This design was run with modified .lib files in place of the original ASAP7 PDK's. Gate delays, capacitances and power were changed (see the excerpt below), so these are not the results of the original ASAP7. The PDK's .lef, .gds and wire RC files are unchanged.

==> src/rtl/dcache_sram_assoc_pkg.sv <==
// D-cache shared constants: default geometry, flush FSM encoding
// and a width helper used by the cache and its LRU sub-module.
package dcache_sram_assoc_pkg;

   localparam int DC_WAYS        = 2;
   localparam int DC_IDX_W       = 1;
   localparam int DC_TAG_W       = 3;
   localparam int DC_BLOCK_BYTES = 4;

   typedef enum logic [1:0] {
      FL_IDLE  = 2'd0,
      FL_SCAN  = 2'd1,
      FL_EVICT = 2'd2
   } flush_state_t;

   // Way-index / LRU-age width; a 1-way cache still gets one bit.
   function automatic int clog2_min1(input int n);
      return (n > 1) ? $clog2(n) : 1;
   endfunction

endpackage

==> src/rtl/dcache_sram_assoc_if.sv <==
// D-cache CPU/memory-side bundle: lookup, write, refill, flush.
// master drives requests; slave (the cache) drives results.
interface dcache_sram_assoc_if
   import dcache_sram_assoc_pkg::*;
#(
   parameter int TAG_W       = DC_TAG_W,
   parameter int IDX_W       = DC_IDX_W,
   parameter int BLOCK_BYTES = DC_BLOCK_BYTES
);
   logic                     ren;
   logic                     wen;
   logic                     memWen;
   logic [BLOCK_BYTES-1:0]   bytesAccess;
   logic [TAG_W+IDX_W-1:0]   blockAddr;
   logic [8*BLOCK_BYTES-1:0] dataIn;
   logic                     flushReq;
   logic                     evictReady;
   logic                     hit;
   logic                     dirtyBit;
   logic [8*BLOCK_BYTES-1:0] dataOut;
   logic [TAG_W+IDX_W-1:0]   victimAddr;
   logic                     evictValid;
   logic                     busy;
   logic                     flushDone;

   modport master (
      output ren, wen, memWen, bytesAccess, blockAddr,
             dataIn, flushReq, evictReady,
      input  hit, dirtyBit, dataOut, victimAddr,
             evictValid, busy, flushDone
   );

   modport slave (
      input  ren, wen, memWen, bytesAccess, blockAddr,
             dataIn, flushReq, evictReady,
      output hit, dirtyBit, dataOut, victimAddr,
             evictValid, busy, flushDone
   );
endinterface

==> src/rtl/dcache_sram_assoc_lru.sv <==
// Per-set LRU ages (0 = most recent). Ports: set_idx selects the set
// read on ages and updated on touch; touch_way becomes age 0.
module dcache_lru
   import dcache_sram_assoc_pkg::*;
#(
   parameter int WAYS  = DC_WAYS,
   parameter int IDX_W = DC_IDX_W,
   localparam int AGE_W = clog2_min1(WAYS)
) (
   input  logic                        clk,
   input  logic                        rst,
   input  logic [IDX_W-1:0]            set_idx,
   input  logic                        touch,
   input  logic [AGE_W-1:0]            touch_way,
   output logic [WAYS-1:0][AGE_W-1:0]  ages
);
   localparam int SETS = 2**IDX_W;

   logic [WAYS-1:0][AGE_W-1:0] age_q [SETS];
   logic [WAYS-1:0][AGE_W-1:0] age_d [SETS];
   logic [AGE_W-1:0]           old_age;

   assign ages = age_q[set_idx];

   always_comb begin
      age_d   = age_q;
      old_age = age_q[set_idx][touch_way];
      if (touch) begin
         for (int v = 0; v < WAYS; v++) begin
            if (AGE_W'(v) == touch_way)
               age_d[set_idx][v] = '0;
            else if (age_q[set_idx][v] < old_age)
               age_d[set_idx][v] = age_q[set_idx][v] + 1'b1;
         end
      end
   end

   always_ff @(posedge clk or negedge rst) begin
      if (!rst) begin
         for (int s = 0; s < SETS; s++)
            for (int w = 0; w < WAYS; w++)
               age_q[s][w] <= AGE_W'(w);
      end else begin
         age_q <= age_d;
      end
   end

endmodule

==> src/rtl/dcache_sram_assoc.sv <==
// Set-associative D-cache array with byte writes, LRU refill and a
// flush engine. Ports: clk, rst (async active-low), bus (slave).
module dcache_sram_assoc
   import dcache_sram_assoc_pkg::*;
#(
   parameter int WAYS        = DC_WAYS,
   parameter int IDX_W       = DC_IDX_W,
   parameter int TAG_W       = DC_TAG_W,
   parameter int BLOCK_BYTES = DC_BLOCK_BYTES
) (
   input logic                clk,
   input logic                rst,
   dcache_sram_assoc_if.slave bus
);
   localparam int SETS   = 2**IDX_W;
   localparam int BLK_W  = 8*BLOCK_BYTES;
   localparam int ADDR_W = TAG_W+IDX_W;
   localparam int WAY_W  = clog2_min1(WAYS);

   flush_state_t     state_q, state_d;
   logic [IDX_W-1:0] scan_set_q, scan_set_d, nxt_set;
   logic [WAY_W-1:0] scan_way_q, scan_way_d, nxt_way;
   logic             last_entry;
   logic             flush_done_q, flush_done_d;

   logic [WAYS-1:0]  valid_q [SETS];
   logic [WAYS-1:0]  valid_d [SETS];
   logic [WAYS-1:0]  dirty_q [SETS];
   logic [WAYS-1:0]  dirty_d [SETS];
   logic [TAG_W-1:0] tag_q   [SETS][WAYS];
   logic [TAG_W-1:0] tag_d   [SETS][WAYS];
   logic [BLK_W-1:0] data_q  [SETS][WAYS];
   logic [BLK_W-1:0] data_d  [SETS][WAYS];

   logic [IDX_W-1:0]           idx;
   logic [TAG_W-1:0]           tag;
   logic                       match_any, inv_any;
   logic [WAY_W-1:0]           hit_way, vic_way;
   logic [WAY_W-1:0]           best_age;
   logic [WAYS-1:0][WAY_W-1:0] ages;
   logic                       busy, touch;
   logic [WAY_W-1:0]           touch_way;
   logic [BLK_W-1:0]           data_out;
   logic [ADDR_W-1:0]          victim_addr;

   assign idx = bus.blockAddr[IDX_W-1:0];
   assign tag = bus.blockAddr[ADDR_W-1:IDX_W];

   dcache_lru #(.WAYS(WAYS), .IDX_W(IDX_W)) u_lru (
      .clk       (clk),
      .rst       (rst),
      .set_idx   (idx),
      .touch     (touch),
      .touch_way (touch_way),
      .ages      (ages)
   );

   always_comb begin
      match_any = 1'b0;
      hit_way   = '0;
      inv_any   = 1'b0;
      vic_way   = '0;
      best_age  = ages[0];
      for (int w = 0; w < WAYS; w++) begin
         if (valid_q[idx][w] && tag_q[idx][w] == tag && !match_any) begin
            match_any = 1'b1;
            hit_way   = WAY_W'(w);
         end
         if (!valid_q[idx][w] && !inv_any) begin
            inv_any = 1'b1;
            vic_way = WAY_W'(w);
         end
      end
      // Ages form a permutation, so the strict maximum is unique.
      if (!inv_any) begin
         for (int w = 1; w < WAYS; w++) begin
            if (ages[w] > best_age) begin
               best_age = ages[w];
               vic_way  = WAY_W'(w);
            end
         end
      end
   end

   assign busy           = (state_q != FL_IDLE);
   assign bus.busy       = busy;
   assign bus.evictValid = (state_q == FL_EVICT);
   assign bus.flushDone  = flush_done_q;
   assign bus.hit        = !busy && match_any;
   assign bus.dirtyBit   = !busy && !match_any &&
                           valid_q[idx][vic_way] && dirty_q[idx][vic_way];
   assign bus.dataOut    = data_out;
   assign bus.victimAddr = victim_addr;

   always_comb begin
      if (state_q == FL_EVICT) begin
         data_out    = data_q[scan_set_q][scan_way_q];
         victim_addr = {tag_q[scan_set_q][scan_way_q], scan_set_q};
      end else begin
         data_out    = match_any ? data_q[idx][hit_way]
                                 : data_q[idx][vic_way];
         victim_addr = {tag_q[idx][vic_way], idx};
      end
   end

   always_comb begin
      last_entry = (scan_set_q == IDX_W'(SETS-1)) &&
                   (scan_way_q == WAY_W'(WAYS-1));
      if (scan_way_q == WAY_W'(WAYS-1)) begin
         nxt_way = '0;
         nxt_set = scan_set_q + 1'b1;
      end else begin
         nxt_way = scan_way_q + 1'b1;
         nxt_set = scan_set_q;
      end
   end

   always_comb begin
      state_d      = state_q;
      scan_set_d   = scan_set_q;
      scan_way_d   = scan_way_q;
      flush_done_d = 1'b0;
      valid_d      = valid_q;
      dirty_d      = dirty_q;
      tag_d        = tag_q;
      data_d       = data_q;
      touch        = 1'b0;
      touch_way    = hit_way;
      unique case (state_q)
         FL_IDLE: begin
            if (bus.memWen) begin
               valid_d[idx][vic_way] = 1'b1;
               dirty_d[idx][vic_way] = 1'b0;
               tag_d[idx][vic_way]   = tag;
               data_d[idx][vic_way]  = bus.dataIn;
               touch                 = 1'b1;
               touch_way             = vic_way;
            end else if (bus.wen) begin
               if (match_any) begin
                  for (int b = 0; b < BLOCK_BYTES; b++)
                     if (bus.bytesAccess[b])
                        data_d[idx][hit_way][b*8 +: 8] = bus.dataIn[b*8 +: 8];
                  dirty_d[idx][hit_way] = 1'b1;
                  touch                 = 1'b1;
               end
            end else if (bus.ren && match_any) begin
               touch = 1'b1;
            end
            if (bus.flushReq) state_d = FL_SCAN;
         end
         FL_SCAN: begin
            if (valid_q[scan_set_q][scan_way_q] &&
                dirty_q[scan_set_q][scan_way_q]) begin
               state_d = FL_EVICT;
            end else if (last_entry) begin
               state_d      = FL_IDLE;
               flush_done_d = 1'b1;
               scan_set_d   = '0;
               scan_way_d   = '0;
            end else begin
               scan_set_d = nxt_set;
               scan_way_d = nxt_way;
            end
         end
         FL_EVICT: begin
            if (bus.evictReady) begin
               dirty_d[scan_set_q][scan_way_q] = 1'b0;
               if (last_entry) begin
                  state_d      = FL_IDLE;
                  flush_done_d = 1'b1;
                  scan_set_d   = '0;
                  scan_way_d   = '0;
               end else begin
                  state_d    = FL_SCAN;
                  scan_set_d = nxt_set;
                  scan_way_d = nxt_way;
               end
            end
         end
         default: state_d = FL_IDLE;
      endcase
   end

   always_ff @(posedge clk or negedge rst) begin
      if (!rst) begin
         state_q      <= FL_IDLE;
         scan_set_q   <= '0;
         scan_way_q   <= '0;
         flush_done_q <= 1'b0;
         for (int s = 0; s < SETS; s++) begin
            valid_q[s] <= '0;
            dirty_q[s] <= '0;
            for (int w = 0; w < WAYS; w++) begin
               tag_q[s][w]  <= '0;
               data_q[s][w] <= '0;
            end
         end
      end else begin
         state_q      <= state_d;
         scan_set_q   <= scan_set_d;
         scan_way_q   <= scan_way_d;
         flush_done_q <= flush_done_d;
         valid_q      <= valid_d;
         dirty_q      <= dirty_d;
         tag_q        <= tag_d;
         data_q       <= data_d;
      end
   end

endmodule

==> src/flat_wrapper.sv <==
// flat-port wrapper written by rule: the top's interface ports become plain ports
module dcache_sram_assoc_flat import dcache_sram_assoc_pkg::*;
#(
   parameter int WAYS        = DC_WAYS,
   parameter int IDX_W       = DC_IDX_W,
   parameter int TAG_W       = DC_TAG_W,
   parameter int BLOCK_BYTES = DC_BLOCK_BYTES
)
  (clk, rst, bus_ren, bus_wen, bus_memWen, bus_bytesAccess, bus_blockAddr, bus_dataIn, bus_flushReq, bus_evictReady, bus_hit, bus_dirtyBit, bus_dataOut, bus_victimAddr, bus_evictValid, bus_busy, bus_flushDone);
  dcache_sram_assoc_if #(.TAG_W(TAG_W), .IDX_W(IDX_W), .BLOCK_BYTES(BLOCK_BYTES)) bus_i ();
  input logic clk;
  input logic rst;
  input wire logic [$bits(bus_i.ren)-1:0] bus_ren;
  input wire logic [$bits(bus_i.wen)-1:0] bus_wen;
  input wire logic [$bits(bus_i.memWen)-1:0] bus_memWen;
  input wire logic [$bits(bus_i.bytesAccess)-1:0] bus_bytesAccess;
  input wire logic [$bits(bus_i.blockAddr)-1:0] bus_blockAddr;
  input wire logic [$bits(bus_i.dataIn)-1:0] bus_dataIn;
  input wire logic [$bits(bus_i.flushReq)-1:0] bus_flushReq;
  input wire logic [$bits(bus_i.evictReady)-1:0] bus_evictReady;
  output wire logic [$bits(bus_i.hit)-1:0] bus_hit;
  output wire logic [$bits(bus_i.dirtyBit)-1:0] bus_dirtyBit;
  output wire logic [$bits(bus_i.dataOut)-1:0] bus_dataOut;
  output wire logic [$bits(bus_i.victimAddr)-1:0] bus_victimAddr;
  output wire logic [$bits(bus_i.evictValid)-1:0] bus_evictValid;
  output wire logic [$bits(bus_i.busy)-1:0] bus_busy;
  output wire logic [$bits(bus_i.flushDone)-1:0] bus_flushDone;
  assign bus_i.ren = bus_ren;
  assign bus_i.wen = bus_wen;
  assign bus_i.memWen = bus_memWen;
  assign bus_i.bytesAccess = bus_bytesAccess;
  assign bus_i.blockAddr = bus_blockAddr;
  assign bus_i.dataIn = bus_dataIn;
  assign bus_i.flushReq = bus_flushReq;
  assign bus_i.evictReady = bus_evictReady;
  assign bus_hit = bus_i.hit;
  assign bus_dirtyBit = bus_i.dirtyBit;
  assign bus_dataOut = bus_i.dataOut;
  assign bus_victimAddr = bus_i.victimAddr;
  assign bus_evictValid = bus_i.evictValid;
  assign bus_busy = bus_i.busy;
  assign bus_flushDone = bus_i.flushDone;
  dcache_sram_assoc #(.WAYS(WAYS), .IDX_W(IDX_W), .TAG_W(TAG_W), .BLOCK_BYTES(BLOCK_BYTES)) u_core (.clk(clk), .rst(rst), .bus(bus_i));
endmodule
==> config.mk <==
export PLATFORM = asap7
export DESIGN_NAME = dcache_sram_assoc_flat
export DESIGN_NICKNAME = d
export VERILOG_FILES = /design/src/rtl/dcache_sram_assoc_pkg.sv /design/src/rtl/dcache_sram_assoc_if.sv /design/src/rtl/dcache_sram_assoc_lru.sv /design/src/rtl/dcache_sram_assoc.sv /design/src/flat_wrapper.sv
export SDC_FILE = /design/constraint.sdc
export NUM_CORES = 1
export LEC_CHECK = 0
export ABC_CLOCK_PERIOD_IN_PS = 230
export BC_NLDM_LIB_FILES = /design/modified/asap7sc7p5t_AO_RVT_FF_nldm_211120.lib /design/modified/asap7sc7p5t_INVBUF_RVT_FF_nldm_220122.lib /design/modified/asap7sc7p5t_OA_RVT_FF_nldm_211120.lib /design/modified/asap7sc7p5t_SIMPLE_RVT_FF_nldm_211120.lib /design/modified/asap7sc7p5t_SEQ_RVT_FF_nldm_220123.lib
export BUFFER_PORTS_ARGS = -buffer_cell BUFx2_ASAP7_75t_R
export CAP_MARGIN = 20
export CELL_PAD_IN_SITES_DETAIL_PLACEMENT = 1
export CELL_PAD_IN_SITES_GLOBAL_PLACEMENT = 2
export CORE_AREA = 1.2 1.2 23.7 23.9
export CORNER = BC
export DETAILED_ROUTE_END_ITERATION = 8
export DIE_AREA = 0 0 24.9 25.1
export GPL_ROUTABILITY_DRIVEN = 1
export PLACE_DENSITY = 0.68
export SLEW_MARGIN = 5
export SYNTH_ARGS = -nofsm -noshare
export SYNTH_HDL_FRONTEND = slang
export SYNTH_SLANG_ARGS = --single-unit
==> constraint.sdc <==
# times in ps, capacitances in fF
create_clock -name clk -period 230 [get_ports clk]
set_input_delay 11.5 -clock clk [delete_from_list [all_inputs] [get_ports clk]]
set_output_delay 11.5 -clock clk [all_outputs]
set_load 2 [all_outputs]
==> asap7_excerpts/config.mk <==
# From asap7/config.mk (excerpt)
# A value set with ?= is a default, which the design's own settings replace.
export DONT_USE_CELLS          = *x1p*_ASAP7* *xp*_ASAP7*
export DONT_USE_CELLS          += SDF* ICG*
export MIN_ROUTING_LAYER       ?= M2
export MIN_CLK_ROUTING_LAYER   ?= M4
export MAX_ROUTING_LAYER       ?= M7
==> asap7_excerpts/tech.lef <==
# From asap7/lef/asap7_tech_1x_201209.lef (excerpt)
LAYER M2
  TYPE ROUTING ;
  DIRECTION HORIZONTAL ;
  WIDTH 0.018 ;
  PITCH 0.045 0.036 ;
END M2
LAYER M3
  TYPE ROUTING ;
  DIRECTION VERTICAL ;
  PITCH 0.036 ;
  WIDTH 0.018 ;
END M3
LAYER M4
  TYPE ROUTING ;
  DIRECTION HORIZONTAL ;
  PITCH 0.048 ;
  WIDTH 0.024 ;
END M4
LAYER M5
  TYPE ROUTING ;
  DIRECTION VERTICAL ;
  PITCH 0.048 ;
  WIDTH 0.024 ;
END M5
LAYER M6
  TYPE ROUTING ;
  DIRECTION HORIZONTAL ;
  PITCH 0.064 ;
  WIDTH 0.032 ;
END M6
LAYER M7
  TYPE ROUTING ;
  DIRECTION VERTICAL ;
  PITCH 0.064 ;
  WIDTH 0.032 ;
  TYPE ROUTING ;
  DIRECTION VERTICAL ;
END M7
# From asap7/lef/asap7sc7p5t_28_R_1x_220121a.lef (excerpt)
SITE asap7sc7p5t
  CLASS CORE ;
  SIZE 0.054 BY 0.270 ;
END asap7sc7p5t
==> asap7_excerpts/setRC.tcl <==
# From asap7/setRC.tcl (excerpt)
# kohm/um and fF/um, for estimates until the routed wires are extracted.
set_layer_rc -layer M2 -resistance 4.62311E-02 -capacitance 1.84542E-01
set_layer_rc -layer M3 -resistance 3.63251E-02 -capacitance 1.53955E-01
set_layer_rc -layer M4 -resistance 2.03083E-02 -capacitance 1.89434E-01
set_layer_rc -layer M5 -resistance 1.93005E-02 -capacitance 1.71593E-01
set_layer_rc -layer M6 -resistance 1.18619E-02 -capacitance 1.76146E-01
set_layer_rc -layer M7 -resistance 1.25311E-02 -capacitance 1.47030E-01
set_wire_rc -signal -resistance 3.23151E-02 -capacitance 1.73323E-01
set_wire_rc -clock -resistance 5.13971E-02 -capacitance 1.44549E-01
==> asap7_excerpts/modified/cells.lib <==
/* modified .lib: these are not the original PDK's values */
/* An excerpt, not the whole library; the values are the modified ones that the flow read. Cells:
   for some kinds of gate, the type with the most instances after synthesis (run 1). It also covers
   part of the worst setup path after synthesis (run 1). Delay tables are given for some arcs of
   that path, cut to the rows and columns near its slews and loads. Of an arc's conditions, only
   those that set its delay on the path are kept. The other tables are samples, cut to their first
   index points. All files have the units and conditions of the first. Everything else is left out.
   */
/* /design/modified/asap7sc7p5t_AO_RVT_FF_nldm_211120.lib (modified) */
library (asap7sc7p5t_AO_RVT_FF_nldm_211120) {
  delay_model : table_lookup;
  capacitive_load_unit (1,ff);
  leakage_power_unit : "1pW";
  time_unit : "1ps";
  voltage_unit : "1V";
  input_threshold_pct_fall : 50;
  input_threshold_pct_rise : 50;
  nom_voltage : 0.77;
  output_threshold_pct_fall : 50;
  output_threshold_pct_rise : 50;
  slew_lower_threshold_pct_fall : 10;
  slew_lower_threshold_pct_rise : 10;
  slew_upper_threshold_pct_fall : 90;
  slew_upper_threshold_pct_rise : 90;
  lu_table_template (delay_template_7x7_x1) {
    variable_1 : input_net_transition;
    variable_2 : total_output_net_capacitance;
  }
  cell (AO21x1_ASAP7_75t_R) {
    area : 0.08748;
    leakage_power () {
      value : 53.3098;
    }
    pin (Y) {
      direction : output;
      function : "(A1 * A2) + (B)";
    }
    pin (A1) {
      direction : input;
      capacitance : 0.75641;
    }
    pin (A2) {
      direction : input;
      capacitance : 0.773691;
    }
    pin (B) {
      direction : input;
      capacitance : 0.774045;
    }
  }
  cell (AO32x1_ASAP7_75t_R) {
    area : 0.11664;
    pin (Y) {
      direction : output;
      function : "(A1 * A2 * A3) + (B1 * B2)";
      timing () {
        related_pin : "B2";
        timing_sense : positive_unate;
        timing_type : combinational;
        when : "(A1 * A2 * !A3 * B1)";
        cell_fall (delay_template_7x7_x1) {
          index_1 ("5, 10, 20");
          index_2 ("0.72, 1.44");
          values ( \
            "13.8264, 15.4613", \
            "14.7605, 16.4018", \
            "16.833, 18.4609" \
          );
        }
      }
    }
    pin (A1) {
      direction : input;
      capacitance : 0.678238;
    }
    pin (A2) {
      direction : input;
      capacitance : 0.573079;
    }
    pin (A3) {
      direction : input;
      capacitance : 0.631287;
    }
    pin (B1) {
      direction : input;
      capacitance : 0.592809;
    }
    pin (B2) {
      direction : input;
      capacitance : 0.540569;
    }
  }
}
/* /design/modified/asap7sc7p5t_INVBUF_RVT_FF_nldm_220122.lib (modified) */
library (asap7sc7p5t_INVBUF_RVT_FF_nldm_211120) {
  lu_table_template (delay_template_7x7_x1) {
    variable_1 : input_net_transition;
    variable_2 : total_output_net_capacitance;
  }
  cell (BUFx2_ASAP7_75t_R) {
    area : 0.0729;
    leakage_power () {
      value : 35.6612;
    }
    pin (Y) {
      direction : output;
      function : "A";
      timing () {
        related_pin : "A";
        timing_sense : positive_unate;
        timing_type : combinational;
        cell_fall (delay_template_7x7_x1) {
          index_1 ("10, 20");
          index_2 ("2.88, 5.76, 11.52");
          values ( \
            "19.487, 23.7654, 31.6075", \
            "23.0287, 27.3102, 35.1046" \
          );
        }
      }
    }
    pin (A) {
      direction : input;
      capacitance : 0.525108;
    }
  }
  cell (INVx1_ASAP7_75t_R) {
    area : 0.04374;
    leakage_power () {
      value : 18.5912;
    }
    pin (Y) {
      direction : output;
      function : "!A";
      timing () {
        related_pin : "A";
        timing_sense : negative_unate;
        timing_type : combinational;
        cell_rise (delay_template_7x7_x1) {
          index_1 ("5, 10");
          index_2 ("1.44, 2.88");
          values ( \
            "6.60815, 10.1729", \
            "8.15834, 11.707" \
          );
        }
      }
    }
    pin (A) {
      direction : input;
      capacitance : 0.690553;
    }
  }
}
/* /design/modified/asap7sc7p5t_OA_RVT_FF_nldm_211120.lib (modified) */
library (asap7sc7p5t_OA_RVT_FF_nldm_211120) {
  lu_table_template (delay_template_7x7_x1) {
    variable_1 : input_net_transition;
    variable_2 : total_output_net_capacitance;
  }
  power_lut_template (power_template_7x7_x1) {
    variable_1 : input_transition_time;
    variable_2 : total_output_net_capacitance;
  }
  cell (OA21x2_ASAP7_75t_R) {
    area : 0.10206;
    leakage_power () {
      value : 66.3001;
    }
    pin (Y) {
      direction : output;
      function : "(A1 * B) + (A2 * B)";
      timing () {
        related_pin : "A1";
        timing_sense : positive_unate;
        timing_type : combinational;
        cell_fall (delay_template_7x7_x1) {
          index_1 ("20, 40, 80");
          index_2 ("1.44, 2.88");
          values ( \
            "23.2929, 26.1366", \
            "27.2905, 30.2266", \
            "33.3622, 36.4564" \
          );
        }
      }
      internal_power () {
        related_pin : "B";
        when : "(!A1 * A2)";
        rise_power (power_template_7x7_x1) {
          index_1 ("5, 10, 20");
          index_2 ("1.44, 2.88, 5.76");
          values ( \
            "0.271953, 0.284538, 0.298563", \
            "0.264563, 0.276313, 0.291083", \
            "0.258606, 0.267015, 0.272194" \
          );
        }
      }
    }
    pin (A1) {
      direction : input;
      capacitance : 0.612173;
    }
    pin (A2) {
      direction : input;
      capacitance : 0.642005;
    }
    pin (B) {
      direction : input;
      capacitance : 0.629958;
    }
  }
}
/* /design/modified/asap7sc7p5t_SIMPLE_RVT_FF_nldm_211120.lib (modified) */
library (asap7sc7p5t_SIMPLE_RVT_FF_nldm_250407) {
  lu_table_template (delay_template_7x7) {
    variable_1 : input_net_transition;
    variable_2 : total_output_net_capacitance;
  }
  power_lut_template (power_template_7x7) {
    variable_1 : input_transition_time;
    variable_2 : total_output_net_capacitance;
  }
  cell (AND2x2_ASAP7_75t_R) {
    area : 0.08748;
    cell_leakage_power : 42.9531;
    leakage_power () {
      value : 42.9531;
    }
    pin (Y) {
      direction : output;
      function : "(A * B)";
      timing () {
        related_pin : "A";
        timing_sense : positive_unate;
        timing_type : combinational;
        cell_rise (delay_template_7x7) {
          index_1 ("5, 10, 20");
          index_2 ("1.44, 2.88, 5.76");
          values ( \
            "11.1414, 13.0492, 16.3401", \
            "11.8851, 13.791, 17.0776", \
            "13.2123, 15.1283, 18.4246" \
          );
        }
      }
    }
    pin (A) {
      direction : input;
      capacitance : 0.695598;
    }
    pin (B) {
      direction : input;
      capacitance : 0.709724;
    }
  }
  cell (NAND2x1_ASAP7_75t_R) {
    area : 0.08748;
    cell_leakage_power : 31.3998;
    leakage_power () {
      value : 31.3998;
    }
    pin (Y) {
      direction : output;
      function : "(!A) + (!B)";
      timing () {
        related_pin : "A";
        timing_sense : negative_unate;
        timing_type : combinational;
        cell_rise (delay_template_7x7) {
          index_1 ("5, 10, 20");
          index_2 ("0.72, 1.44");
          values ( \
            "6.9019, 8.68391", \
            "8.36064, 10.1533", \
            "10.9419, 13.0749" \
          );
        }
      }
      internal_power () {
        related_pin : "B";
        rise_power (power_template_7x7) {
          index_1 ("5, 10, 20");
          index_2 ("0.72, 1.44, 2.88");
          values ( \
            "0.362589, 0.396427, 0.427388", \
            "0.330702, 0.36006, 0.394208", \
            "0.31943, 0.336993, 0.360555" \
          );
        }
      }
    }
    pin (A) {
      direction : input;
      capacitance : 1.35951;
    }
    pin (B) {
      direction : input;
      capacitance : 1.36149;
    }
  }
  cell (NOR2x1_ASAP7_75t_R) {
    area : 0.08748;
    cell_leakage_power : 25.2301;
    leakage_power () {
      value : 25.2301;
    }
    pin (Y) {
      direction : output;
      function : "(!A * !B)";
    }
    pin (A) {
      direction : input;
      capacitance : 1.38359;
    }
    pin (B) {
      direction : input;
      capacitance : 1.40232;
    }
  }
  cell (NOR3x1_ASAP7_75t_R) {
    area : 0.16038;
    pin (Y) {
      direction : output;
      function : "(!A * !B * !C)";
      timing () {
        related_pin : "C";
        timing_sense : negative_unate;
        timing_type : combinational;
        cell_fall (delay_template_7x7) {
          index_1 ("10, 20");
          index_2 ("2.88, 5.76");
          values ( \
            "15.2795, 21.7141", \
            "18.2088, 24.6697" \
          );
        }
      }
    }
    pin (A) {
      direction : input;
      capacitance : 1.82274;
    }
    pin (B) {
      direction : input;
      capacitance : 1.77354;
    }
    pin (C) {
      direction : input;
      capacitance : 1.72364;
    }
  }
  cell (OR3x1_ASAP7_75t_R) {
    area : 0.08748;
    cell_leakage_power : 42.2279;
    leakage_power () {
      value : 42.2279;
    }
    pin (Y) {
      direction : output;
      function : "(A) + (B) + (C)";
      timing () {
        related_pin : "A";
        timing_sense : positive_unate;
        timing_type : combinational;
        cell_rise (delay_template_7x7) {
          index_1 ("5, 10, 20");
          index_2 ("0.72, 1.44");
          values ( \
            "6.59045, 7.96363", \
            "7.51885, 8.89376", \
            "8.78698, 10.1817" \
          );
        }
      }
    }
    pin (A) {
      direction : input;
      capacitance : 0.797508;
    }
    pin (B) {
      direction : input;
      capacitance : 0.748088;
    }
    pin (C) {
      direction : input;
      capacitance : 0.788447;
    }
  }
  cell (TIEHIx1_ASAP7_75t_R) {
    area : 0.04374;
    cell_leakage_power : 0.397829;
    leakage_power () {
      value : 0.397829;
    }
    pin (H) {
      direction : output;
      function : "1";
    }
  }
  cell (XNOR2x2_ASAP7_75t_R) {
    area : 0.16038;
    cell_leakage_power : 61.746;
    leakage_power () {
      value : 61.746;
    }
    pin (Y) {
      direction : output;
      function : "(A * B) + (!A * !B)";
      timing () {
        related_pin : "A";
        timing_sense : non_unate;
        timing_type : combinational;
        cell_rise (delay_template_7x7) {
          index_1 ("5, 10, 20");
          index_2 ("1.44, 2.88");
          values ( \
            "14.1, 15.6418", \
            "14.8857, 16.4312", \
            "16.2608, 17.8043" \
          );
        }
      }
    }
    pin (A) {
      direction : input;
      capacitance : 1.12553;
    }
    pin (B) {
      direction : input;
      capacitance : 1.05491;
    }
  }
}
/* /design/modified/asap7sc7p5t_SEQ_RVT_FF_nldm_220123.lib (modified) */
library (asap7sc7p5t_SEQ_RVT_FF_nldm_220123) {
  lu_table_template (delay_template_7x7) {
    variable_1 : input_net_transition;
    variable_2 : total_output_net_capacitance;
  }
  power_lut_template (passive_power_template_7x1) {
    variable_1 : input_transition_time;
  }
  cell (DFFASRHQNx1_ASAP7_75t_R) {
    area : 0.37908;
    leakage_power () {
      value : 87.7087;
    }
    pin (QN) {
      direction : output;
      function : "IQN";
      timing () {
        related_pin : "CLK";
        timing_sense : non_unate;
        timing_type : rising_edge;
        cell_rise (delay_template_7x7) {
          index_1 ("5, 10");
          index_2 ("0.72, 1.44");
          values ( \
            "25.1219, 27.5235", \
            "26.1521, 28.5607" \
          );
        }
      }
    }
    pin (CLK) {
      direction : input;
      capacitance : 0.639003;
      internal_power () {
        when : "(!D * !RESETN * !SETN * !QN)";
        rise_power (passive_power_template_7x1) {
          index_1 ("5, 10, 20");
          values ( \
            "0.28098, 0.276914, 0.272976" \
          );
        }
      }
    }
    pin (D) {
      direction : input;
      capacitance : 0.791755;
    }
    pin (RESETN) {
      direction : input;
      capacitance : 1.01969;
    }
    pin (SETN) {
      direction : input;
      capacitance : 1.47886;
    }
    ff (IQN,IQNN) {
      clear : "!SETN";
      clocked_on : "CLK";
      next_state : "!D";
      preset : "!RESETN";
    }
  }
}
Results with the modified .lib:
# [The excerpt's cells in the synthesized netlist (run 1)]
[synth_cell_usage] cell_type="DFFASRHQNx1" n=157 area_um2=59.516
[synth_cell_usage] cell_type="NAND2x1" n=153 area_um2=13.384
[synth_cell_usage] cell_type="OA21x2" n=128 area_um2=13.064
[synth_cell_usage] cell_type="AO21x1" n=116 area_um2=10.148
[synth_cell_usage] cell_type="NOR2x1" n=72 area_um2=6.299
[synth_cell_usage] cell_type="INVx1" n=72 area_um2=3.149
[synth_cell_usage] cell_type="BUFx2" n=57 area_um2=4.155
[synth_cell_usage] cell_type="OR3x1" n=37 area_um2=3.237
[synth_cell_usage] cell_type="AND2x2" n=35 area_um2=3.062
[synth_cell_usage] cell_type="AO32x1" n=8 area_um2=0.933
[synth_cell_usage] cell_type="XNOR2x2" n=5 area_um2=0.802
[synth_cell_usage] cell_type="NOR3x1" n=1 area_um2=0.160
[synth_cell_usage] cell_type="TIEHIx1" n=1 area_um2=0.044
[synth_cell_usage] cell_type="other types (24)" n=301 area_um2=36.479
[synth_cell_usage] cell_type="total" n=1143 area_um2=154.431

# [Slew, load and delay along the worst setup path after synthesis (run 1)]
# OpenSTA, ideal clock, no wires.
[synth_path_start] kind="flip-flop to output port" launch_clk_at_ps=0.0
[synth_path_arcs] cell_type="DFFASRHQNx1" arc="CLK to QN" edges="rise to rise" input_transition_ps=0.0 fanout=1 load_cap_fF=0.53 cell_delay_ps=23.4
[synth_path_arcs] cell_type="BUFx2" arc="A to Y" edges="rise to rise" input_transition_ps=8.2 fanout=4 load_cap_fF=4.91 cell_delay_ps=21.5
[synth_path_arcs] cell_type="NOR2x1" arc="A to Y" edges="rise to fall" input_transition_ps=19.8 fanout=3 load_cap_fF=2.74 cell_delay_ps=15.3
[synth_path_arcs] cell_type="AO32x1" arc="B2 to Y" edges="fall to fall" input_transition_ps=18.6 fanout=1 load_cap_fF=0.69 cell_delay_ps=16.5
[synth_path_arcs] cell_type="INVx1" arc="A to Y" edges="fall to rise" input_transition_ps=5.7 fanout=2 load_cap_fF=2.43 cell_delay_ps=9.3
[synth_path_arcs] cell_type="NOR3x1" arc="C to Y" edges="rise to fall" input_transition_ps=15.0 fanout=7 load_cap_fF=5.65 cell_delay_ps=23.0
[synth_path_arcs] cell_type="OA21x2" arc="A1 to Y" edges="fall to fall" input_transition_ps=34.3 fanout=1 load_cap_fF=0.63 cell_delay_ps=24.5
[synth_path_arcs] cell_type="BUFx3" arc="A to Y" edges="fall to fall" input_transition_ps=7.7 fanout=7 load_cap_fF=4.78 cell_delay_ps=18.6
[synth_path_arcs] cell_type="BUFx2" arc="A to Y" edges="fall to fall" input_transition_ps=12.7 fanout=10 load_cap_fF=8.95 cell_delay_ps=29.0
[synth_path_arcs] cell_type="AO21x1" arc="A1 to Y" edges="fall to fall" input_transition_ps=28.2 fanout=1 load_cap_fF=0.64 cell_delay_ps=13.3
[synth_path_arcs] cell_type="OA21x2" arc="A2 to Y" edges="fall to fall" input_transition_ps=4.9 fanout=1 load_cap_fF=2.00 cell_delay_ps=20.5
[synth_path_end] arrival_time_ps=214.8 required_time_ps=218.5 setup_slack_ps=3.7

Results with the modified .lib:
==> impl_metrics.env, run 1 <==
export IMPL_cts_sinks=157
export IMPL_drv_cap=0
export IMPL_fin_ws_ps=-54.28
export IMPL_slowest_delay_ps=30
export IMPL_status="complete, but fails checks"
export IMPL_grt_pass1_wl_microns=6947
export IMPL_layout_commonest_cell="BUFx2"
export IMPL_cp_start_kind="flip-flop"
export IMPL_worstHoldPathCells=5
export IMPL_synth_cell_types=37
export IMPL_reg2reg_depth=10
export IMPL_fin_nets=1651
export IMPL_critPathTopFamily="compound AO/OA/AOI/OAI gates"
export IMPL_num_vias=12870
export IMPL_holdPathEnd="u_core.data_q[109]"
export IMPL_rsz0062_at_grt="true"
export IMPL_power_frac_comb=0.620
export IMPL_ys_warn_count=1
export IMPL_final_cell_mix="193 x BUFx2, 157 x DFFASRHQNx1, 157 x TIEHIx1, 153 x NAND2x1, 128 x OA21x2"
export IMPL_cts_buffers=17
export IMPL_maxSlewHeadroom=0.5876
export IMPL_fin_skew_ps=6.071
export IMPL_r2r_slack_ps=-1
export IMPL_intPower_mw=5.458
export IMPL_wl_per_cell_microns=2.616
export IMPL_hold_path_class="in2reg"
export IMPL_core_sq_um=502.2
export IMPL_remaining_drc_errors=0
export IMPL_power_switching_share=0.3930
export IMPL_worst_ep_required_time_ps=219
export IMPL_period_share=1.236
export IMPL_die_w_microns=24.90
export IMPL_switchingPower_mw=3.534
export IMPL_critical_path_max_fanout=6
export IMPL_routed_wl_microns=4665
export IMPL_insertion_delay_ps=69
export IMPL_drt_iter0_markers=287
export IMPL_fin_crit_ps=284.3
export IMPL_criticalPathCategory="reg2out"
export IMPL_clkPwrFrac=0.144
export IMPL_path_clk_slew_ps=15
export IMPL_cp_slowest_cell="DFFASRHQNx1"
export IMPL_ant_nets=0
export IMPL_grt_util_m3=0.1764
export IMPL_final_hold_violation_count=0
export IMPL_ir_drop_mv=9.820
export IMPL_worstHoldStart="bus_dataIn[13]"
export IMPL_critPathCaptureType="output port"
export IMPL_synth_cells=1143
export IMPL_timing_fmax_mhz=3518
export IMPL_synth_seq_cells=157
export IMPL_final_layout_size_suffix_gt1_frac=0.4391
export IMPL_rr_endpoint="u_core.data_q[3]"
export IMPL_start_util=0.3075
export IMPL_finalSetupViolCount=41
export IMPL_p_leak_nw=54.88
export IMPL_grt_pass1_vias=11700
export IMPL_worstPathCellList="AND2x2, AO21x1, BUFx3, XNOR2x2, OR4x1, OA21x2, BUFx6f, AO21x1, OA21x2, BUFx6f"
export IMPL_clockBufferDepth=2
export IMPL_dp_worst_setup_slack_ps=-13.88
export IMPL_ys_seq_area_frac=0.3854
export IMPL_fin_setup_tns_ps=-1724
export IMPL_maxSlewViolCount=0
export IMPL_grt_start_max_net_pins=53
export IMPL_firstDrtPassIters=4
export IMPL_cts_tree="done"
export IMPL_avgSynthCellArea_sq_um=0.1351
export IMPL_track_usage=0.08908
export IMPL_p_seq_frac=0.236
export IMPL_violations="setup timing"
export IMPL_rows=83
export IMPL_cts_root_buf="BUFx8"
export IMPL_grt_busiest_layer="M2"
export IMPL_power_density_nw_per_um2=45190
export IMPL_dp_hpwl_microns=3215
export IMPL_routed_via_density=7.219
export IMPL_fillers=3139
export IMPL_gr_usage_m4=0.01718
export IMPL_h_tree_depth=4
export IMPL_gp_congestion=0.5703
export IMPL_die_h_microns=25.10
export IMPL_tightest_slew_ps=132.0
export IMPL_timing_rr_start="u_core.tag_q[3]"
export IMPL_critPathBufInv=3
export IMPL_diodes=0
export IMPL_ioPinCount=88
export IMPL_syn_cell_area_sq_um=154.4
export IMPL_cp_arrival_ps=273
export IMPL_grt_remaining_overflow=0
export IMPL_area_delta_synth_final_pct=28.84
export IMPL_m2_usage=0.2247
export IMPL_fp_dieArea_sq_um=625.0
export IMPL_port_buffers=87
how the worst max path moves through the flow:
| stage | from | to | slack (ps) | cells after the start |
|---|---|---|---|---|
| final | u_core.tag_q[3] | bus_dataOut[19] | -54 | 10 |
| after global routing | u_core.valid_q[3] | bus_dataOut[19] | -62 | 10 |
| after floorplan | u_core.valid_q[3] | bus_dataOut[26] | 4 | 10 |
| after CTS | u_core.u_lru.age_q[0] | bus_dataOut[1] | -55 | 9 |
| after global placement | bus_blockAddr[0] | bus_dataOut[13] | -11 | 9 |
| after detailed placement | bus_blockAddr[0] | bus_dataOut[13] | -14 | 9 |
worst reg2reg max path: stages, from the launching register on:
cell and delay (ps):
DFFASRHQNx1 30, AND2x2 13, AO21x1 12, XOR2x2 16
AND4x1 20, BUFx3 18, BUFx6f 17, BUFx3 19
OA31x2 28, BUFx6f 23, OA21x2 23
flip-flops by register name, summed over array words and instances (netlist names), 2 cells and up:
signal,count
u_core.data_q,128
u_core.tag_q,12
u_core.dirty_q,4
u_core.u_lru.age_q,4
u_core.valid_q,4
u_core.state_q,2
final cells by class:
cell class                      instances  area (sq um)  share of cell area
Tie cell                              157         6.867             0.03451
Inverter                               73         3.295             0.01656
Multi-Input combinational cell        810         81.63              0.4103
Timing Repair Buffer                  388         36.20              0.1819
Clock inverter                         10        0.7290            0.003664
Clock buffer                           22         5.890             0.02960
Sequential cell                       157         59.52              0.2991
Tap cell                              166         4.841             0.02433
metrics by stage:
| stage | utilization | hold WS (ps) | power (mW) | std cells | area, sq um |
|---|---|---|---|---|---|
| floorplan | - | -6.038 | 6.127 | 1299 | 161.3 |
| global placement | 0.3529 | 26.67 | 7.206 | 1584 | 177.2 |
| detailed placement | 0.3529 | 27.02 | 7.228 | 1584 | 177.2 |
| CTS | 0.3914 | 0.2193 | 8.913 | 1769 | 196.6 |
| global route | 0.3962 | 1.598 | 9.297 | 1783 | 199.0 |
| finish | 0.3962 | 2.698 | 8.992 | 1783 | 199.0 |
repair_timing:
item,in CTS,in global routing
setup buffers,14,10
gates resized for setup,55,32
endpoints found under the setup margin,37,117
endpoints found under the hold margin,177,0
pin swaps,21,21
hold buffers,136,0
gates cloned,3,4
cell families after synthesis:
logic type / after synthesis / share of synthesized area
xor+xnor: 9 / 0.009347
other cells: 1 / 0.0002832
simple gates: 371 / 0.2138
flops: 157 / 0.3854
buf+inv: 175 / 0.08591
compound gates: 430 / 0.3052
cell usage after synthesis (all sizes together):
cell	n	area [sq um]
AND3	25	2.202
OA31	8	1.750
OR4	17	1.735
OR3	37	3.237
AOI22	2	0.2916
NOR3	1	0.1604
AO22	1	0.1312
OAI22	25	3.645
OA211	71	8.281
AOI21	45	5.249
OR2	21	1.837
OA21	128	13.06
NAND2	154	13.53
INV	73	3.222
TIEHI	1	0.04374
OA222	2	0.3499
AO32	8	0.9331
AND4	8	0.8165
OA22	5	0.7290
OAI21	12	1.400
XOR2	4	0.6415
NOR2	72	6.299
AND2	36	3.208
AO221	2	0.2916
AO21	116	10.15
XNOR2	5	0.8019
AOI211	5	0.8748
DFFASRHQN	157	59.52
BUF	102	10.05
power by group through the flow:
stage,Sequential [mW],Combinational (mW),Clock (mW)
global route,2.16,5.79,1.35
CTS,2.13,5.47,1.32
global placement,2.15,5.06,0
floorplan,2.07,4.06,0
detailed placement,2.15,5.08,0
finish,2.12,5.57,1.30
per-layer routing:
layer	wire length [microns]	vias to the layer above
M1	-	4715
M2	1986	7489
M3	2267	599
M4	344	68
M5	67	0
M6	0	0
M7	0	-
(Power assumes the default switching activity.)
==> inputs of run 2 (changes only) <==
--- a/config.mk
+++ b/config.mk
@@ -5,18 +5,19 @@
 export SDC_FILE = /design/constraint.sdc
 export NUM_CORES = 1
 export LEC_CHECK = 0
+export ABC_AREA = 1
 export ABC_CLOCK_PERIOD_IN_PS = 230
 export BC_NLDM_LIB_FILES = /design/modified/asap7sc7p5t_AO_RVT_FF_nldm_211120.lib /design/modified/asap7sc7p5t_INVBUF_RVT_FF_nldm_220122.lib /design/modified/asap7sc7p5t_OA_RVT_FF_nldm_211120.lib /design/modified/asap7sc7p5t_SIMPLE_RVT_FF_nldm_211120.lib /design/modified/asap7sc7p5t_SEQ_RVT_FF_nldm_220123.lib
 export BUFFER_PORTS_ARGS = -buffer_cell BUFx2_ASAP7_75t_R
 export CAP_MARGIN = 20
 export CELL_PAD_IN_SITES_DETAIL_PLACEMENT = 1
 export CELL_PAD_IN_SITES_GLOBAL_PLACEMENT = 2
-export CORE_AREA = 1.2 1.2 23.7 23.9
+export CORE_AREA = 1.2 1.2 24.5 24.7
 export CORNER = BC
 export DETAILED_ROUTE_END_ITERATION = 8
-export DIE_AREA = 0 0 24.9 25.1
+export DIE_AREA = 0 0 25.7 25.9
 export GPL_ROUTABILITY_DRIVEN = 1
-export PLACE_DENSITY = 0.68
+export PLACE_DENSITY = 0.69
 export SLEW_MARGIN = 5
 export SYNTH_ARGS = -nofsm -noshare
 export SYNTH_HDL_FRONTEND = slang
Results with the modified .lib:
==> run 2 against run 1 <==
Net effect:
- the run ends with hold timing, setup timing unresolved
- global-route usage grew 0.36 points
- combinational power down 0.7%
- core utilization grew 1.4 points
- wire length is 8.5% higher
- die area grew 6.5%
- critical path type unchanged
- critical endpoint is now bus_dataOut[18]
- largest cell class unchanged
==> impl_metrics.env, run 2 <==
export IMPL_status="complete, but fails checks"
export IMPL_violations="hold timing, setup timing"
export IMPL_cts_root_buf="BUFx8"
export IMPL_m2_length_microns=2004
export IMPL_num_vias=13960
export IMPL_power_density_nw_per_um2=39630
export IMPL_critPathBufInv=5
export IMPL_wl_m3_microns=2626
export IMPL_cts_sinks=157
export IMPL_start_util=0.3093
export IMPL_worstHoldPathCells=5
export IMPL_critPathCaptureType="output port"
export IMPL_synth_common_cells="271 x AOI21x1, 182 x INVx1, 157 x DFFASRHQNx1, 152 x AO21x1, 85 x NAND2x1"
export IMPL_fin_crit_ps=292.9
export IMPL_final_layout_size_suffix_gt1_frac=0.3811
export IMPL_synth_comb_area_leader="compound AO/OA/AOI/OAI gates"
export IMPL_worstPathCellList="INVx2, NAND2x1, AO21x1, AOI22x1, AND2x2, OAI21x1, BUFx6f, BUFx12f, BUFx12f, AO21x1, AOI22x1, BUFx3"
export IMPL_rsz0062_at_grt="true"
export IMPL_slowest_delay_ps=35
export IMPL_timing_rr_start="u_core.tag_q[11]"
export IMPL_grt_remaining_overflow=0
export IMPL_fin_ws_ps=-62.89
export IMPL_ys_warn_count=1
export IMPL_placed_cells=1755
export IMPL_fp_dieArea_sq_um=665.6
export IMPL_cts_tree="done"
export IMPL_synth_simple_area_share=0.1404
export IMPL_die_w_microns=25.70
export IMPL_ioPinCount=88
export IMPL_drv_cap=0
export IMPL_track_usage=0.09273
export IMPL_routed_via_density=6.951
export IMPL_path_clk_slew_ps=13
export IMPL_ys_seq_area_frac=0.3569
export IMPL_top_regs="u_core.data_q (128), u_core.tag_q (12)"
export IMPL_hold_path_class="in2reg"
export IMPL_dp_hpwl_microns=3560
export IMPL_ys_async_sr_fraction=1.000
export IMPL_period_share=1.273
export IMPL_synth_cells=1270
export IMPL_fin_skew_ps=17.15
export IMPL_timing_hold_ws_ps=-3.173
export IMPL_maxSlewHeadroom=0.4927
export IMPL_ant_nets=0
export IMPL_gp_congestion=0.5729
export IMPL_power_mw=8.767
export IMPL_reg2reg_depth=13
export IMPL_top_register="u_core.data_q"
export IMPL_largest_register_ffs=128
export IMPL_clockBufferDepth=2
export IMPL_synth_seq_cells=157
export IMPL_syn_cell_area_sq_um=166.8
export IMPL_diodes=0
export IMPL_r2r_slack_ps=-4
export IMPL_fin_nets=1871
export IMPL_fillers=3464
export IMPL_h_tree_depth=4
export IMPL_rows=86
export IMPL_wl_per_cell_microns=2.520
export IMPL_criticalPathCategory="reg2out"
export IMPL_final_cell_mix="271 x AOI21x1, 211 x BUFx2, 174 x BUFx3, 168 x INVx1"
export IMPL_grt_start_max_net_pins=32
export IMPL_synth_cell_types=37
export IMPL_p_leak_nw=58.27
export IMPL_ir_drop_mv=11.28
export IMPL_cp_start_kind="flip-flop"
export IMPL_synth_compound_area_frac=0.3949
export IMPL_tightest_slew_ps=162.4
export IMPL_synth_xor_area_frac=0.002885
export IMPL_grt_pass1_wl_microns=7569
export IMPL_maxUsedRoutingLayer="M5"
export IMPL_yosysMostFrequentCell="AOI21x1"
export IMPL_layout_commonest_cell="AOI21x1"
export IMPL_cp_slowest_cell="DFFASRHQNx1"
export IMPL_fin_cells=2009
export IMPL_critPathTopFamily="buffers and inverters"
export IMPL_routed_wl_microns=5062
export IMPL_worst_ep_required_time_ps=219
export IMPL_ys_flop_type="DFFASRHQNx1"
export IMPL_avgSynthCellArea_sq_um=0.1313
export IMPL_critical_path_max_fanout=7
export IMPL_final_hold_violation_count=7
export IMPL_fin_setup_tns_ps=-1851
export IMPL_timing_fmax_mhz=3414
export IMPL_die_h_microns=25.90
export IMPL_synthAdderAreaFrac=0
export IMPL_grt_pass1_vias=13360
export IMPL_yosys_top_cells_area="DFFASRHQNx1 36%, AOI21x1 19%, AO21x1 8.0%"
export IMPL_yosysTopAreaCellShare=0.3569
export IMPL_remaining_drc_errors=0
export IMPL_rr_endpoint="u_core.data_q[105]"
export IMPL_drt_iter0_markers=178
export IMPL_cp_arrival_ps=281
export IMPL_firstDrtPassIters=4
export IMPL_yosysTopAreaCell="DFFASRHQNx1"
export IMPL_finalSetupViolCount=41
export IMPL_maxSlewViolCount=0
export IMPL_insertion_delay_ps=79
export IMPL_holdPathEnd="u_core.u_lru.age_q[3]"
export IMPL_worstHoldStart="bus_blockAddr[0]"
export IMPL_port_buffers=87
export IMPL_wl_m4_microns=324
export IMPL_cts_buffers=17
export IMPL_area_delta_synth_final_pct=32.66
export IMPL_core_sq_um=539.2
==> run 2: changes by cell type after synthesis, moves of 15 or more <==
cell      previous run  this run
AND2x2              35        83
AO21x1             116       152
AOI21x1             45       271
AOI221x1             0        15
AOI22x1              2        36
INVx1               72       182
NAND2x1            153        85
NOR2x1              72        55
OA211x2             71        18
OA21x2             128        40
OAI22x1             25         7
OR3x1               37         0
OR4x1               17         0
==> run 2: repair_timing <==
item | 4_1_cts | 5_1_grt
cloned | 4 | 2
hold endpoints to repair | 187 | 0
setup buffers | 45 | 20
pin swaps | 17 | 17
hold buffers | 158 | 0
gates resized for setup | 79 | 33
endpoints found under the setup margin | 38 | 65
==> run 2: per-stage QoR <==
step	util	instance area [sq um]	worst slack, ps	hold slack [ps]
detailed placement	0.3580	193.0	-7.793	26.19
global placement	0.3580	193.0	-8.607	26.11
finish	0.4103	221.2	-62.89	-3.173
floorplan	-	173.6	18.56	-6.038
global route	0.4103	221.2	-74.40	-7.093
CTS	0.4050	218.4	-56.21	0.1912
==> run 2: power by group <==
group / leakage [nW] / switching [mW] / internal [mW]
registers: 8.54 / 0.445 / 1.50
logic: 47.0 / 2.99 / 2.54
clock network: 2.70 / 0.546 / 0.750
==> run 2: logic make-up after synthesis <==
kind of cell           count (synthesis)
buffers and inverters                273
AO/OA/AOI/OAI                        575
other                                  1
XOR/XNOR                               3
AND/OR/NAND/NOR                      261
flip-flops                           157
==> run 2: worst max path at each step <==
stage                            from              end  slack [ps]  depth (start not counted)
global route          u_core.tag_q[0]  bus_dataOut[18]         -74                         12
finish                u_core.tag_q[6]  bus_dataOut[18]         -63                         12
CTS                   u_core.tag_q[5]  bus_dataOut[16]         -56                         12
floorplan           u_core.scan_set_q  bus_dataOut[12]          19                          8
detailed placement   bus_blockAddr[0]  bus_dataOut[16]          -8                         13
global placement     bus_blockAddr[0]  bus_dataOut[24]          -9                         13
==> run 2: area by class of cell <==
type	count	area, sq um	share of cell area
Timing Repair Buffer	469	44.00	0.1989
Clock inverter	14	1.327	0.005997
Tap cell	172	5.016	0.02267
Multi-Input combinational cell	839	90.85	0.4106
Inverter	183	8.238	0.03723
Tie cell	157	6.867	0.03104
Clock buffer	18	5.424	0.02452
Sequential cell	157	59.52	0.2690
==> run 2: metal layers <==
metal / vias up / track usage
M1: 5229 / -
M2: 8089 / 0.2092
M3: 567 / 0.1992
M4: 79 / 0.01882
M5: 0 / 0.02163
M6: 0 / 0
M7: - / 0
==> run 2: tightest hold or removal path, delay by kind of cell <==
family | cells | cell delay (ps)
AND/OR/NAND/NOR | 2 | 20
buffers and inverters | 3 | 49
==> inputs of run 3 (changes only) <==
--- a/config.mk
+++ b/config.mk
@@ -12,12 +12,12 @@
 export CAP_MARGIN = 20
 export CELL_PAD_IN_SITES_DETAIL_PLACEMENT = 1
 export CELL_PAD_IN_SITES_GLOBAL_PLACEMENT = 2
-export CORE_AREA = 1.2 1.2 24.5 24.7
+export CORE_AREA = 1.2 1.2 22.6 22.8
 export CORNER = BC
 export DETAILED_ROUTE_END_ITERATION = 8
-export DIE_AREA = 0 0 25.7 25.9
+export DIE_AREA = 0 0 23.8 24
 export GPL_ROUTABILITY_DRIVEN = 1
-export PLACE_DENSITY = 0.69
+export PLACE_DENSITY = 0.79
 export SLEW_MARGIN = 5
 export SYNTH_ARGS = -nofsm -noshare
 export SYNTH_HDL_FRONTEND = slang
Results with the modified .lib:
==> run 3 against run 2 <==
Net effect:
- the run ends with setup timing unresolved
- clock power increased by 3%
- critical path depth unchanged
- die area decreased by 14%
- register-to-register slack about the same
- non-clock buffer count decreased by 40
- global-route usage increased by 1.2 points
- final area decreased by 1.5%
- critical endpoint is now bus_dataOut[29]
- largest cell class unchanged
==> impl_metrics.env, run 3 (synthesis results as in run 2) <==
export IMPL_status="complete, but fails checks"
export IMPL_violations="setup timing"
export IMPL_fillers=3092
export IMPL_routed_via_density=7.108
export IMPL_grt_pass1_wl_microns=7428
export IMPL_cts_root_buf="BUFx8"
export IMPL_final_cell_mix="271 x AOI21x1, 200 x BUFx2, 169 x INVx1, 157 x DFFASRHQNx1, 157 x TIEHIx1"
export IMPL_area_delta_synth_final_pct=30.71
export IMPL_tightest_slew_ps=156.6
export IMPL_drt_iter0_markers=258
export IMPL_die_h_microns=24
export IMPL_firstDrtPassIters=4
export IMPL_critical_path_max_fanout=6
export IMPL_final_hold_violation_count=0
export IMPL_worst_ep_required_time_ps=219
export IMPL_diodes=0
export IMPL_final_util=0.4791
export IMPL_drv_cap=0
export IMPL_p_leak_nw=57.15
export IMPL_seqCellArea_sq_um=59.52
export IMPL_fin_area_sq_um=218.0
export IMPL_remaining_drc_errors=0
export IMPL_maxSlewHeadroom=0.5106
export IMPL_power_density_nw_per_um2=39230
export IMPL_insertion_delay_ps=71
export IMPL_start_util=0.3665
export IMPL_power_mw=8.552
export IMPL_multi_input_area_sq_um=90.47
export IMPL_cts_buffers=17
export IMPL_track_usage=0.1048
export IMPL_ioPinCount=88
export IMPL_fin_crit_ps=279.0
export IMPL_top_regs="u_core.data_q (128), u_core.tag_q (12)"
export IMPL_clockBufferDepth=2
export IMPL_cts_tree="done"
export IMPL_ant_nets=0
export IMPL_fin_nets=1831
export IMPL_layout_commonest_cell="AOI21x1"
export IMPL_core_sq_um=455.0
export IMPL_num_vias=13900
export IMPL_grt_start_max_net_pins=48
export IMPL_cp_start_kind="flip-flop"
export IMPL_maxSlewViolCount=0
export IMPL_dp_worst_setup_slack_ps=-13.07
export IMPL_cp_arrival_ps=268
export IMPL_critPathCaptureType="output port"
export IMPL_grt_remaining_overflow=0
export IMPL_dpl_cell_area_sq_um=192.5
export IMPL_gp_congestion=0.5652
export IMPL_wl_per_cell_microns=2.480
export IMPL_h_tree_depth=4
export IMPL_dp_hpwl_microns=3423
export IMPL_rows=79
export IMPL_port_buffers=87
export IMPL_fin_ws_ps=-49.01
export IMPL_r2r_slack_ps=-3
export IMPL_top_register="u_core.data_q"
export IMPL_die_w_microns=23.80
export IMPL_timing_fmax_mhz=3584
export IMPL_hold_path_class="in2reg"
export IMPL_fp_dieArea_sq_um=571.2
export IMPL_ir_drop_mv=12.73
export IMPL_grt_pass1_vias=13270
export IMPL_rsz0062_at_grt="true"
export IMPL_cts_sinks=157
export IMPL_criticalPathCategory="reg2out"
export IMPL_routed_wl_microns=4848
export IMPL_path_clk_slew_ps=15
export IMPL_period_share=1.213
export IMPL_largest_register_ffs=128
export IMPL_fin_skew_ps=7.983
export IMPL_final_layout_size_suffix_gt1_frac=0.3639
export IMPL_finalSetupViolCount=61
## run 3: path summary, 6_finish.rpt
path	cells after the start	from	to
setup / recovery	12	u_core.tag_q[2]	bus_dataOut[29]
setup reg to reg	12	u_core.tag_q[11]	u_core.data_q[112]
max in group asynchronous	4	rst	u_core.valid_q[3]
hold / removal	6	bus_evictReady	u_core.scan_set_q
hold reg to reg	1	u_core.dirty_q[1]	u_core.dirty_q[1]
min in group asynchronous	4	rst	u_core.state_q[0]
## run 3: final cells by class
class / count / share of cell area
inverter: 183 / 0.03766
clock buffer: 17 / 0.02435
tie: 157 / 0.03150
clock inverter: 15 / 0.01164
sequential: 157 / 0.2730
timing repair buffer: 429 / 0.1857
tap: 158 / 0.02114
multi-input combinational: 839 / 0.4150
## run 3: metrics by stage
step / TNS, ps / hold slack (ps) / std cells
floorplan: 0 / -6.038 / 1426
global placement: -279.5 / 26.00 / 1743
detailed placement: -531.6 / 26.12 / 1743
CTS: -1423 / 0.06732 / 1954
global route: -2109 / 1.117 / 1955
finish: -1463 / 3.078 / 1955
## run 3: routing by layer
layer | vias to the layer above | routed length (microns) | global-route usage
M2 | 8007 | 1857 | 0.2396
M5 | 2 | 107 | 0.02278
M1 | 5149 | - | -
M7 | - | 0 | 0
M4 | 81 | 362 | 0.02409
M6 | 0 | 0 | 0
M3 | 658 | 2520 | 0.2217
## run 3: power breakdown
group	internal, mW	leakage, nW	switching, mW
Clock	0.746	2.93	0.593
Combinational	2.35	45.7	2.92
Sequential	1.49	8.54	0.443
## run 3: critical path, stage by stage, from the launching register on
cell,delay (ps)
DFFASRHQNx1,39
INVx2,10
NAND2x1,6
AO21x1,12
AOI22x1,9
AND2x2,14
OAI21x1,14
BUFx6f,23
BUFx12f,19
BUFx3,15
NAND2x1,8
AOI21x1,5
BUFx3,15
## run 3: what timing repair did
| item | CTS | global route |
|---|---|---|
| setup endpoints to repair | 39 | 101 |
| setup buffers | 30 | 3 |
| endpoints found under the hold margin | 174 | 0 |
| hold buffers | 146 | 0 |
| pin swaps | 14 | 5 |
| gates resized for setup | 96 | 18 |
| gates cloned | 4 | 0 |
